## src/rtl/uart_tx_mmio.sv

```systemverilog
`timescale 1ns/1ps
// uart_tx_mmio: memory-mapped 8N1 UART transmitter with a byte FIFO, STATUS and CTRL registers
module uart_tx_mmio #(
  parameter logic [31:0] BASE_ADDR    = 32'h0000_1000,
  parameter int          CLKS_PER_BIT = 868,
  parameter int          FIFO_DEPTH   = 4
) (
  input  logic        clk,
  input  logic        rst_n,
  input  logic        rd_en_i,
  input  logic        wr_en_i,
  input  logic [31:0] addr_i,
  input  logic [31:0] data_i,
  output logic [31:0] data_o,
  output logic        hit_o,
  output logic        tx_o,
  output logic        busy_o
);
  localparam int AW = $clog2(FIFO_DEPTH);
  localparam int CW = AW + 1;
  localparam int BW = $clog2(CLKS_PER_BIT + 1);
  typedef enum logic [1:0] {IDLE, START, DATA, STOP} state_t;
  state_t        r_state, w_state_nxt;
  logic [BW-1:0] r_baud, w_baud_nxt;
  logic [2:0]    r_bit, w_bit_nxt;
  logic [7:0]    r_shift, w_shift_nxt;
  logic          r_tx, w_tx_nxt;
  logic [7:0]    r_mem [FIFO_DEPTH];
  logic [AW-1:0] r_wp, r_rp;
  logic [CW-1:0] r_cnt;
  logic          r_ovf, r_en;
  logic [31:0]   w_rel, w_status;
  logic [1:0]    w_off;
  logic          w_full, w_empty, w_push_req, w_push, w_pop, w_ovf_evt, w_st_rd, w_bit_end;
  logic          w_unused;
  assign w_rel      = addr_i - BASE_ADDR;
  assign hit_o      = w_rel < 32'd16;
  assign w_off      = w_rel[3:2];
  assign w_unused   = ^{data_i[31:8], w_rel[1:0]};
  assign w_full     = r_cnt == CW'(FIFO_DEPTH);
  assign w_empty    = r_cnt == '0;
  assign w_push_req = hit_o && wr_en_i && w_off == 2'd0;
  assign w_pop      = r_state == IDLE && r_en && !w_empty;
  // A pop on the same edge frees the slot, so a push at full still lands
  assign w_push     = w_push_req && (!w_full || w_pop);
  assign w_ovf_evt  = w_push_req && w_full && !w_pop;
  assign w_st_rd    = hit_o && rd_en_i && w_off == 2'd1;
  assign w_bit_end  = r_baud == BW'(CLKS_PER_BIT - 1);
  assign w_status   = {23'd0, 5'(r_cnt), r_ovf, r_state != IDLE, w_empty, w_full};
  assign data_o     = !(hit_o && rd_en_i) ? '0 :
                      w_off == 2'd1 ? w_status :
                      w_off == 2'd2 ? {31'd0, r_en} : '0;
  assign tx_o       = r_tx;
  assign busy_o     = r_state != IDLE || !w_empty;
  always_ff @(posedge clk or negedge rst_n) begin
    if (!rst_n) begin
      r_wp  <= '0;
      r_rp  <= '0;
      r_cnt <= '0;
      r_ovf <= 1'b0;
      r_en  <= 1'b1;
    end else begin
      if (w_push) r_wp <= r_wp + AW'(1);
      if (w_pop) r_rp <= r_rp + AW'(1);
      r_cnt <= r_cnt + CW'(w_push) - CW'(w_pop);
      r_ovf <= w_ovf_evt || (r_ovf && !w_st_rd);
      if (hit_o && wr_en_i && w_off == 2'd2) r_en <= data_i[0];
    end
  end
  always_ff @(posedge clk) begin
    if (w_push) r_mem[r_wp] <= data_i[7:0];
  end
  always_ff @(posedge clk or negedge rst_n) begin
    if (!rst_n) begin
      r_state <= IDLE;
      r_baud  <= '0;
      r_bit   <= '0;
      r_shift <= '0;
      r_tx    <= 1'b1;
    end else begin
      r_state <= w_state_nxt;
      r_baud  <= w_baud_nxt;
      r_bit   <= w_bit_nxt;
      r_shift <= w_shift_nxt;
      r_tx    <= w_tx_nxt;
    end
  end
  always_comb begin
    w_state_nxt = r_state;
    case (r_state)
      IDLE:    if (w_pop) w_state_nxt = START;
      START:   if (w_bit_end) w_state_nxt = DATA;
      DATA:    if (w_bit_end && r_bit == 3'd7) w_state_nxt = STOP;
      STOP:    if (w_bit_end) w_state_nxt = IDLE;
      default: w_state_nxt = IDLE;
    endcase
  end
  // The line bit always follows shift[0] while in DATA; the register shifts at each bit end
  always_comb begin
    w_baud_nxt  = (r_state == IDLE || w_bit_end) ? '0 : r_baud + BW'(1);
    w_bit_nxt   = r_state != DATA ? '0 : w_bit_end ? r_bit + 3'd1 : r_bit;
    w_shift_nxt = w_pop ? r_mem[r_rp] : (r_state == DATA && w_bit_end) ? r_shift >> 1 : r_shift;
    w_tx_nxt    = w_state_nxt == START ? 1'b0 : w_state_nxt == DATA ? w_shift_nxt[0] : 1'b1;
  end
endmodule
```

## config.mk

```make
export PLATFORM = ihp-sg13g2
export DESIGN_NAME = uart_tx_mmio
export DESIGN_NICKNAME = d
export VERILOG_FILES = /design/src/rtl/uart_tx_mmio.sv
export SDC_FILE = /design/constraint.sdc
export NUM_CORES = 1
export LEC_CHECK = 0
export BUFFER_PORTS_ARGS = -buffer_cell sg13g2_buf_2
export CAP_MARGIN = 15
export CORE_MARGIN = 18
export CORE_UTILIZATION = 30
export CTS_CLUSTER_SIZE = 5
export DETAILED_ROUTE_END_ITERATION = 12
export MAX_ROUTING_LAYER = Metal4
export PLACE_DENSITY = 0.61
export SYNTH_ARGS = -nofsm -noshare
export SYNTH_HDL_FRONTEND = slang
export SYNTH_SLANG_ARGS = --single-unit
```

## constraint.sdc

```tcl
create_clock -name clk -period 2.8 [get_ports clk]
set_input_delay 0.84 -clock clk [delete_from_list [all_inputs] [get_ports clk]]
set_output_delay 0.84 -clock clk [all_outputs]
set_load 0.1 [all_outputs]
```

==> results of run 1 <==
[cells in the mapped netlist (2+ instances only)]
| library cell | n | area, um2 |
|---|---|---|
| dfrbpq_1 | 65 | 3180 |
| mux2_1 | 36 | 653 |
| buf_1 | 30 | 218 |
| nor2_1 | 27 | 196 |
| nand2_1 | 21 | 152 |
| inv_1 | 14 | 76.2 |
| and2_1 | 13 | 118 |
| nand4_1 | 11 | 120 |
| nor4_1 | 11 | 120 |
| xnor2_1 | 10 | 145 |
| o21ai_1 | 9 | 81.6 |
| mux4_1 | 8 | 305 |
| nand3_1 | 8 | 72.6 |
| a22oi_1 | 6 | 65.1 |
| nor4_2 | 6 | 131 |
| xor2_1 | 6 | 87.1 |
| and3_1 | 5 | 63.5 |
| nand2b_1 | 5 | 45.4 |
| a221oi_1 | 4 | 58.1 |
| nor3_1 | 4 | 36.3 |
| or3_1 | 4 | 50.8 |
| a21oi_1 | 3 | 27.2 |
| nor2b_1 | 3 | 27.2 |
| or4_1 | 3 | 43.5 |
| buf_2 | 2 | 18.1 |
| or2_1 | 2 | 18.1 |
[registers in the layout (all words and copies together) (netlist names)]
name and count:
tx_o 1, r_mem 32, r_baud 10, r_shift 8, r_wp 2, r_bit 3
r_cnt 3, r_state 2, r_ovf 1, r_rp 2, r_en 1
[layout make-up]
type                       instances  area share [%]
clock buffer                      17            9.36
tie                               57            5.17
inverter                          14           0.952
timing repair buffer              68            10.5
clock inverter                    15            1.02
multi-input combinational        207            33.2
sequential                        65            39.8
[timing repair]
item                                    CTS  global route
setup buffers                             0             1
endpoints found under the setup margin    0             6
gates resized for setup                   0             2
[through the flow]
step                      area (um2)  total power, mW  TNS [ns]
after detailed placement        7170             1.36         0
after floorplan                 6590             1.33     -4.49
final                           8010             2.57         0
after global routing            8010             2.64  -0.00910
after global placement          7170             1.36         0
after CTS                       8000             2.59         0
[where the power goes]
group	total, mW	switching [mW]	internal (mW)
Combinational	0.114	0.0948	0.0191
Clock	1.21	0.343	0.869
Sequential	1.24	0.000000650	1.24
Total	2.57	0.438	2.13
[layout by cell type (no fill, tap or decap), types with 3 or more instances in the layout]
cell,n
xnor2_1,10
nor3_1,4
nand2b_1,5
or3_1,4
xor2_1,6
nor2_1,27
and3_1,3
a21oi_1,3
nor4_1,10
and2_1,11
tielo,25
buf_16,23
nor4_2,7
inv_1,29
tiehi,32
nand2_1,21
nand4_1,11
o21ai_1,9
a22oi_1,6
buf_1,17
nand3_1,8
a221oi_1,4
buf_2,44
mux2_1,36
mux4_1,8
or4_1,3
dfrbpq_1,65
[cells by family (layout without fill, tap and decap cells)]
logic type,after synthesis,after routing,synth area share (%)
and+or+nand+nor,125,125,19.8
DFF,65,65,51.6
buffers and inverters,47,114,5.29
muxes,44,44,15.5
AOI/OAI and AO/OA,22,22,3.76
xor gates and xnor gates,16,16,3.76
other,2,57,0.235
[routing by layer]
layer	global-route usage (%)	up-vias	wire, um	part of all wire [%]
Metal5	-	-	0	0
Metal4	0	0	238	2.0
Metal2	13.6	1158	6630	57
Metal1	-	1351	-	-
Metal3	7.59	46	4820	41
[path summary, 6_finish.rpt]
path | start | endpoint | slack [ns] | depth (start not counted)
worst max-delay path | addr_i[19] | data_o[2] | 0.08 | 7
worst min-delay path | r_shift[4] | r_shift[4] | 0.29 | 2
worst max register to register | r_state[0] | r_mem[1][5] | 1.05 | 6
worst min register to register | r_shift[4] | r_shift[4] | 0.29 | 2
max in group asynchronous | rst_n | r_shift[1] | 1.56 | 3
min in group asynchronous | rst_n | r_shift[7] | 0.78 | 1
[critical path, cell delays in order]
cell	delay [ns]
buf_2	0.07
nor4_2	0.14
nand4_1	0.14
nor4_2	0.18
and3_2	0.23
nor2b_2	0.16
buf_16	0.11
==> run summary, run 1 <==
Filler Cell Count -> 1229
Post-synthesis cell type count -> 31
GP Congestion -> 0.561
Via/cell ratio -> 5.77
Critical path peak fanout -> 7
Final WL -> 11700 um
Max-fanout violation count -> 1
GRT overflow -> 0
Initial antenna violation count -> 0
Fraction of layout cells with a size suffix above 1 -> 18.1%
Synth Register Bits -> 65
Worst Path Required -> 1.96 ns
CTS Buf Count -> 17
CTS sink cnt -> 65
Tcrit/Tclk final -> 97.2%
Setup violations, final -> 0
Final Hold Fails -> 0
Peak supply drop -> 5.06 mV
Hold-fix buffers, CTS -> 0
H-tree lvl count -> 4
DP HPWL -> 8910 um
Finished Core Util -> 40.0%
Number of global-route vias before repair -> 2717
Post-synthesis sequential area ratio -> 51.6%
Synth Cell Area -> 6170 um2
Final WS setup -> 0.0797 ns
Die area -> 32200 um2
Syn avg cell area -> 19.2 um2
Max-cap viol count -> 0
Crit path DAT -> 1.88 ns
Tap cells -> 0
Pwr/cell area -> 321 nW/um2
Ys flop type -> dfrbpq_1
DR DRC count -> 0
FF+latch area -> 3180 um2
GRT Util Overall -> 7.11%
Drt pass-1 iters -> 4
Core area -> 20000 um2
Slew @ Worst Pin -> 0.472 ns
DRT iter0 DRCs -> 110
Finished Layout Cells -> 443
Die width -> 179 um
Row count -> 37
Antenna Nets Post-Route -> 0
CP endpoint kind -> output port
Starting density of the core -> 30.8%
Max-slew headroom -> 81.2%
Final Max Tran Viols -> 0
RSZ-0062 raised after global routing -> yes
Area of the multi-input gates -> 2660 um2
Worst slack at placement -> 0.0396 ns
WS Path Type -> input pin to output port
Die H -> 179 um
YS warnings -> 1
Final hold slack -> 0.290 ns
Largest net degree at the start of global routing -> 17
First-pass GRT wire length -> 18300 um
Leakage Power -> 801 nW
Diodes inserted -> 0
Worst Setup Start Kind -> input pin
Clock-pin slew on the worst setup and hold paths -> 0.03 ns
Cell count after synthesis -> 321
Failing checks -> max-fanout violations
Vias -> 2555
Area growth, synth to finish -> 29.8%
Maximum clock rate -> 368 MHz
Routed len/inst -> 26.4 um
Hold WC Path Type -> register to register
Run status -> complete, but fails checks
Clk root buf -> buf_8
CTS tree -> built
Final nets -> 498
CTS max path bufs -> 2
Minimum clock period -> 2.72 ns
Placed insts -> 410
Skew final -> 0.00743 ns
Io pins -> 103
Number of port buffers -> 51
Clock latency on the worst-skew pair -> 0.29 ns
(Power assumes the default switching activity.)
==> inputs of run 2 (changes only) <==
==> config.mk (replaced) <==
export PLATFORM = ihp-sg13g2
export DESIGN_NAME = uart_tx_mmio
export DESIGN_NICKNAME = d
export VERILOG_FILES = /design/src/rtl/uart_tx_mmio.sv
export SDC_FILE = /design/constraint.sdc
export NUM_CORES = 1
export LEC_CHECK = 0
export CAP_MARGIN = 15
export CORE_MARGIN = 18
export CORE_UTILIZATION = 30
export CTS_CLUSTER_SIZE = 5
export DETAILED_ROUTE_END_ITERATION = 12
export DONT_BUFFER_PORTS = 1
export MAX_ROUTING_LAYER = Metal4
export PLACE_DENSITY = 0.56
export SLEW_MARGIN = 10
export SYNTH_ARGS = -nofsm -noshare
export SYNTH_HDL_FRONTEND = slang
export SYNTH_SLANG_ARGS = --single-unit
==> run 2 against run 1 <==
  * The run still ends with max-fanout violations unresolved
  * Total power is 0.92% lower
  * Register-to-register slack better by 0.04 ns
  * Sequential power about the same
  * Worst setup slack better by 0.055 ns
  * Count of clock-buffer cells in the layout unchanged
  * Largest power group unchanged
==> run summary, run 2 (same netlist as run 1, synthesis figures left out) <==
Slew @ Worst Pin -> 0.510 ns
Int Pwr -> 2.11 mW
Worst Setup Start Kind -> input pin
Run status -> complete, but fails checks
Hold WC Path Type -> register to register
Setup violations, final -> 0
Die H -> 179 um
Vias -> 2370
WL Metal4 -> 26 um
Final nets -> 449
Max-fanout violation count -> 1
DP HPWL -> 8070 um
DRT iter0 DRCs -> 121
CP endpoint kind -> output port
Post_cts resized -> 0
Minimum clock period -> 2.66 ns
Net Sw Frac -> 16.9%
Largest register by flop count -> r_mem
Clk root buf -> buf_8
Leakage Power -> 833 nW
Failing checks -> max-fanout violations
Core area -> 20000 um2
DR DRC count -> 0
GP Congestion -> 0.562
RSZ-0062 raised after global routing -> no
Critical path peak fanout -> 7
Worst Path Required -> 1.96 ns
GRT overflow -> 0
Max reg flops -> 32
WS Path Type -> input pin to output port
CTS tree -> built
Post-CTS setup buffers -> 0
Number of global-route vias before repair -> 2594
Io pins -> 103
Via/cell ratio -> 6.02
Skew final -> 0.00755 ns
Row count -> 37
Crit path DAT -> 1.82 ns
Tcrit/Tclk final -> 95.2%
Largest net degree at the start of global routing -> 34
Die area -> 32200 um2
Metal3 WL -> 4600 um
Register-to-Register Path Depth -> 6
Comb power frac -> 3.1%
Antenna Nets Post-Route -> 0
Peak supply drop -> 3.92 mV
Largest stage delay on the critical path -> 0.24 ns
Max-slew headroom -> 79.6%
Area growth, synth to finish -> 20.6%
Share of power burned in registers -> 48.8%
CP Buf/Inv Count -> 1
Maximum clock rate -> 375 MHz
Worst hold stages -> 2
NetSw -> 0.429 mW
Worst path slowest cell -> and3_1
H-tree lvl count -> 4
Most common cell after layout, fill and taps aside -> dfrbpq_1
Starting density of the core -> 30.8%
Clock latency on the worst-skew pair -> 0.29 ns
WL Metal2 -> 6170 um
Routed len/inst -> 27.4 um
Total power draw -> 2.54 mW
Fraction of layout cells with a size suffix above 1 -> 8.63%
Tap cells -> 0
Leading registers by flop count -> r_mem x32, r_baud x10, r_shift x8
Final WS setup -> 0.135 ns
Filler Cell Count -> 1221
Clock-pin slew on the worst setup and hold paths -> 0.03 ns
Drt pass-1 iters -> 4
Worst slack at placement -> 0.114 ns
CTS max path bufs -> 2
CP Cell Sequence -> nor4_1 -> nand2_1 -> nor4_2 -> and3_1 -> nor2b_2 -> buf_8
Pwr/cell area -> 342 nW/um2
Clock power frac -> 48.1%
GRT Util Overall -> 6.66%
CTS sink cnt -> 65
Final Hold Fails -> 0
Critical path depth -> 6
Commonest cells after routing, fill and taps aside -> dfrbpq_1 (65), mux2_1 (36), tiehi (32)
First-pass GRT wire length -> 17200 um
Initial antenna violation count -> 0
CTS Buf Count -> 17
Number of port buffers -> 0
Final WL -> 10800 um
Final Max Tran Viols -> 0
Die width -> 179 um
Top Family by Delay on Critical Path -> simple AND/OR/NAND/NOR gates
Hold-fix buffers, CTS -> 0
Diodes inserted -> 0
Max-cap viol count -> 0
[run 2: worst paths after layout]
path                            slack [ns]        from          end
min in group asynchronous             0.65       rst_n        r_ovf
max in group asynchronous             2.11       rst_n   r_shift[3]
worst max register to register        1.09  r_state[0]  r_mem[3][4]
worst min register to register        0.28  r_shift[4]   r_shift[4]
worst max-delay path                  0.14  addr_i[27]    data_o[2]
worst min-delay path                  0.28  r_shift[4]   r_shift[4]
[run 2: cell type report]
cell class | count | area [um2] | area share, %
clock inverters | 15 | 81.6 | 1.10
multi-input cells | 207 | 2660 | 35.8
tie cells | 57 | 414 | 5.56
inverters | 14 | 76.2 | 1.02
clock buffers | 17 | 749 | 10.1
repair buffers | 19 | 274 | 3.68
flip-flops and latches | 65 | 3180 | 42.8
[run 2: worst reg2reg max path, delay by kind of cell, from the launching register on]
family	cells	stage delay (ns)
buf+inv	1	0.29
flops	1	0.22
simple gates	4	0.85
mux	1	0.23
[run 2: per-layer routing]
metal   share of wire (%)  vias to the layer above  track usage (%)
Metal4               0.24                        0                0
Metal5                  0                        -                -
Metal1                  -                     1256                -
Metal2                 57                     1100             12.3
Metal3                 43                       14             7.45
[run 2: per-stage QoR]
| step | utilization, % | setup TNS [ns] | instances | hold slack, ns | area (um2) |
|---|---|---|---|---|---|
| 6_report | 37.2 | 0 | 394 | 0.281 | 7440 |
| 5_1_grt | 37.2 | 0 | 394 | 0.303 | 7440 |
| 3_5_place_dp | 33.0 | 0 | 362 | 0.278 | 6610 |
| 2_1_floorplan | - | -4.49 | 376 | 0.262 | 6590 |
| 4_1_cts | 37.2 | 0 | 394 | 0.286 | 7440 |
| 3_3_place_gp | 33.0 | 0 | 362 | 0.273 | 6610 |
[run 2: power by group through the flow]
stage | clock network, mW | logic [mW] | registers (mW)
final | 1.22 | 0.0799 | 1.24
after CTS | 1.24 | 0.0771 | 1.24
after detailed placement | 0 | 0.0771 | 1.25
after floorplan | 0 | 0.0824 | 1.25
after global routing | 1.29 | 0.0836 | 1.24
after global placement | 0 | 0.0770 | 1.25
==> inputs of run 3 (changes only) <==
--- a/config.mk
+++ b/config.mk
@@ -5,6 +5,7 @@
 export SDC_FILE = /design/constraint.sdc
 export NUM_CORES = 1
 export LEC_CHECK = 0
+export ABC_AREA = 1
 export CAP_MARGIN = 15
 export CORE_MARGIN = 18
 export CORE_UTILIZATION = 30
@@ -12,7 +13,7 @@
 export DETAILED_ROUTE_END_ITERATION = 12
 export DONT_BUFFER_PORTS = 1
 export MAX_ROUTING_LAYER = Metal4
-export PLACE_DENSITY = 0.56
+export PLACE_DENSITY = 0.55
 export SLEW_MARGIN = 10
 export SYNTH_ARGS = -nofsm -noshare
 export SYNTH_HDL_FRONTEND = slang
==> run 3 against run 2 <==
  * The run still ends with max-fanout violations unresolved
  * Die area rose by 4.3%
  * Via count grew 22%
  * Total power is 0.39% higher
  * Sequential power about the same
  * Synthesized cell count grew 48%
  * Cell area increased by 3.0%
  * Clock skew fell by 0.0015 ns
  * Routed wire length up 4.3%
  * Register-to-register slack got worse by 0.13 ns
  * Critical path type unchanged
  * Highest routed layer unchanged
==> run summary, run 3 <==
Compound-Gate Fraction of Synth Area -> 10.6%
DP HPWL -> 8850 um
Clock-pin slew on the worst setup and hold paths -> 0.03 ns
Row count -> 38
Peak supply drop -> 7.31 mV
Post-synth top cells -> nand2_1 (94), nor2_1 (67), dfrbpq_1 (65)
CP endpoint kind -> output port
Worst reg2reg endpoint -> r_mem[0][7]
Routed len/inst -> 20.6 um
Hold WC Path Type -> register to register
Syn avg cell area -> 13.7 um2
RSZ-0062 raised after global routing -> yes
CTS tree -> built
Leading registers by flop count -> r_mem x32, r_baud x10, r_shift x8
Synth Register Bits -> 65
Commonest cells after routing, fill and taps aside -> nand2_1 (94), inv_1 (68), nor2_1 (66)
Failing checks -> max-fanout violations
Largest net degree at the start of global routing -> 34
Clock power frac -> 47.8%
Area leader, netlist -> dfrbpq_1
CP Cell Sequence -> nor2_1 -> nand2_1 -> nor2_1 -> nand2_1 -> nor3_2 -> and2_1 -> nand3_1 -> buf_2 -> nor2_1 -> buf_8
Area growth, synth to finish -> 17.9%
Worst path slowest cell -> buf_8
Hold-fix buffers, CTS -> 0
Crit path DAT -> 1.81 ns
Int Pwr -> 2.12 mW
GRT Util Overall -> 6.58%
Die area -> 33600 um2
Largest register by flop count -> r_mem
Core area -> 21100 um2
Final WL -> 11300 um
CTS Buf Count -> 17
Final Max Tran Viols -> 0
Setup violations, final -> 0
YS warnings -> 1
Share of power burned in registers -> 48.7%
Diodes inserted -> 0
Top layer reached by signal wires -> Metal4
Top-area cell type share of the netlist area -> 49.0%
Antenna Nets Post-Route -> 0
Net Sw Frac -> 17.0%
Tap cells -> 0
Worst slack at placement -> 0.108 ns
FF-to-FF setup slack -> 0.96 ns
Io pins -> 103
Ys flop type -> dfrbpq_1
Synth Cell Area -> 6500 um2
Largest stage delay on the critical path -> 0.14 ns
Leakage Power -> 870 nW
Register-to-Register Path Depth -> 9
H-tree lvl count -> 4
Max-cap viol count -> 0
Finished Cell Area -> 7670 um2
Max-slew headroom -> 82.2%
Finished Core Util -> 36.3%
Simple-Gate Fraction of Synth Area -> 27.5%
Die H -> 183 um
Final hold slack -> 0.273 ns
Crit. Startpoint -> addr_i[9]
Clock latency on the worst-skew pair -> 0.29 ns
NetSw -> 0.434 mW
Main combinational cell family by area after synthesis -> simple AND/OR/NAND/NOR gates
Critical path peak fanout -> 7
Worst Setup Start Kind -> input pin
Post-synthesis xor/xnor area fraction -> 2.23%
WL Metal4 -> 89 um
Post_cts resized -> 0
Tcrit/Tclk final -> 94.7%
Drt pass-1 iters -> 4
Final Hold Fails -> 0
Total power draw -> 2.55 mW
DR DRC count -> 0
Max reg flops -> 32
Run status -> complete, but fails checks
Post-synthesis cell type count -> 23
Via/cell ratio -> 5.30
Final nets -> 601
WS Path Type -> input pin to output port
WL Metal2 -> 6320 um
Fraction of layout cells with a size suffix above 1 -> 6.04%
Slew @ Worst Pin -> 0.446 ns
Area after DPL -> 6830 um2
Most common cell on crit path -> nor2_1
Number of port buffers -> 0
Starting density of the core -> 30.8%
Pwr/cell area -> 333 nW/um2
Post-synthesis sequential area ratio -> 49.0%
DRT iter0 DRCs -> 104
Mux contribution to synthesized area -> 0%
Post-Route Setup TNS -> 0 ns
GRT overflow -> 0
Metal3 WL -> 4850 um
CTS sink cnt -> 65
Synth top area cells -> dfrbpq_1 (49%), nand2_1 (10%), o21ai_1 (7.9%)
Placed insts -> 514
Max-fanout violation count -> 1
Cell count after synthesis -> 474
Initial antenna violation count -> 0
Last element of the critical path -> data_o[2]
Number of global-route vias before repair -> 3032
Count leader, synth -> nand2_1
Minimum clock period -> 2.65 ns
Most common cell after layout, fill and taps aside -> nand2_1
Skew final -> 0.00607 ns
Comb power frac -> 3.5%
Maximum clock rate -> 377 MHz
Die width -> 183 um
CTS max path bufs -> 2
First-pass GRT wire length -> 18100 um
Clk root buf -> buf_8
Worst Path Required -> 1.96 ns
RR Startpoint -> r_cnt[0]
Post-CTS setup buffers -> 0
Finished Layout Cells -> 546
Final WS setup -> 0.148 ns
Vias -> 2892
GP Congestion -> 0.580
-- run 3: cells by family (layout without fill, tap and decap cells) --
family / count (synthesis) / count (layout)
AOI/OAI and AO/OA: 76 / 76
DFF: 65 / 65
xor gates and xnor gates: 10 / 10
buffers and inverters: 94 / 111
other: 2 / 57
and+or+nand+nor: 227 / 227
-- run 3: worst min-delay path by stage --
stage	endpoint	from	cells past startpoint	slack, ns
final	r_baud[0]	r_baud[0]	1	0.27
after CTS	r_baud[0]	r_baud[0]	1	0.27
after detailed placement	r_baud[0]	r_baud[0]	1	0.26
after global routing	r_baud[0]	r_baud[0]	1	0.29
after floorplan	r_baud[0]	r_baud[0]	1	0.25
after global placement	r_baud[0]	r_baud[0]	1	0.26
-- run 3: power by group through the flow --
stage               combinational [mW]  sequential [mW]  clock (mW)
floorplan                       0.0902             1.25           0
CTS                             0.0868             1.24        1.24
global route                    0.0949             1.24        1.28
global placement                0.0863             1.25           0
detailed placement              0.0867             1.25           0
finish                          0.0895             1.24        1.22
-- run 3: metal layers --
layer | global-route usage [%] | up-vias
Metal3 | 7.64 | 20
Metal4 | 0 | 0
Metal5 | - | -
Metal1 | - | 1599
Metal2 | 11.8 | 1273
-- run 3: cell type report --
cell class	count	area, um2
Fill cell	1387	13400
Sequential cell	65	3180
Multi-Input combinational cell	313	2640
Clock buffer	17	749
Tie cell	57	414
Timing Repair Buffer	25	305
Inverter	54	296
Clock inverter	15	81.6
-- run 3: worst max-delay path: cells and delay by family --
family / cells / cell delay (ns)
AND/OR/NAND/NOR: 8 / 0.70
buffers and inverters: 2 / 0.27
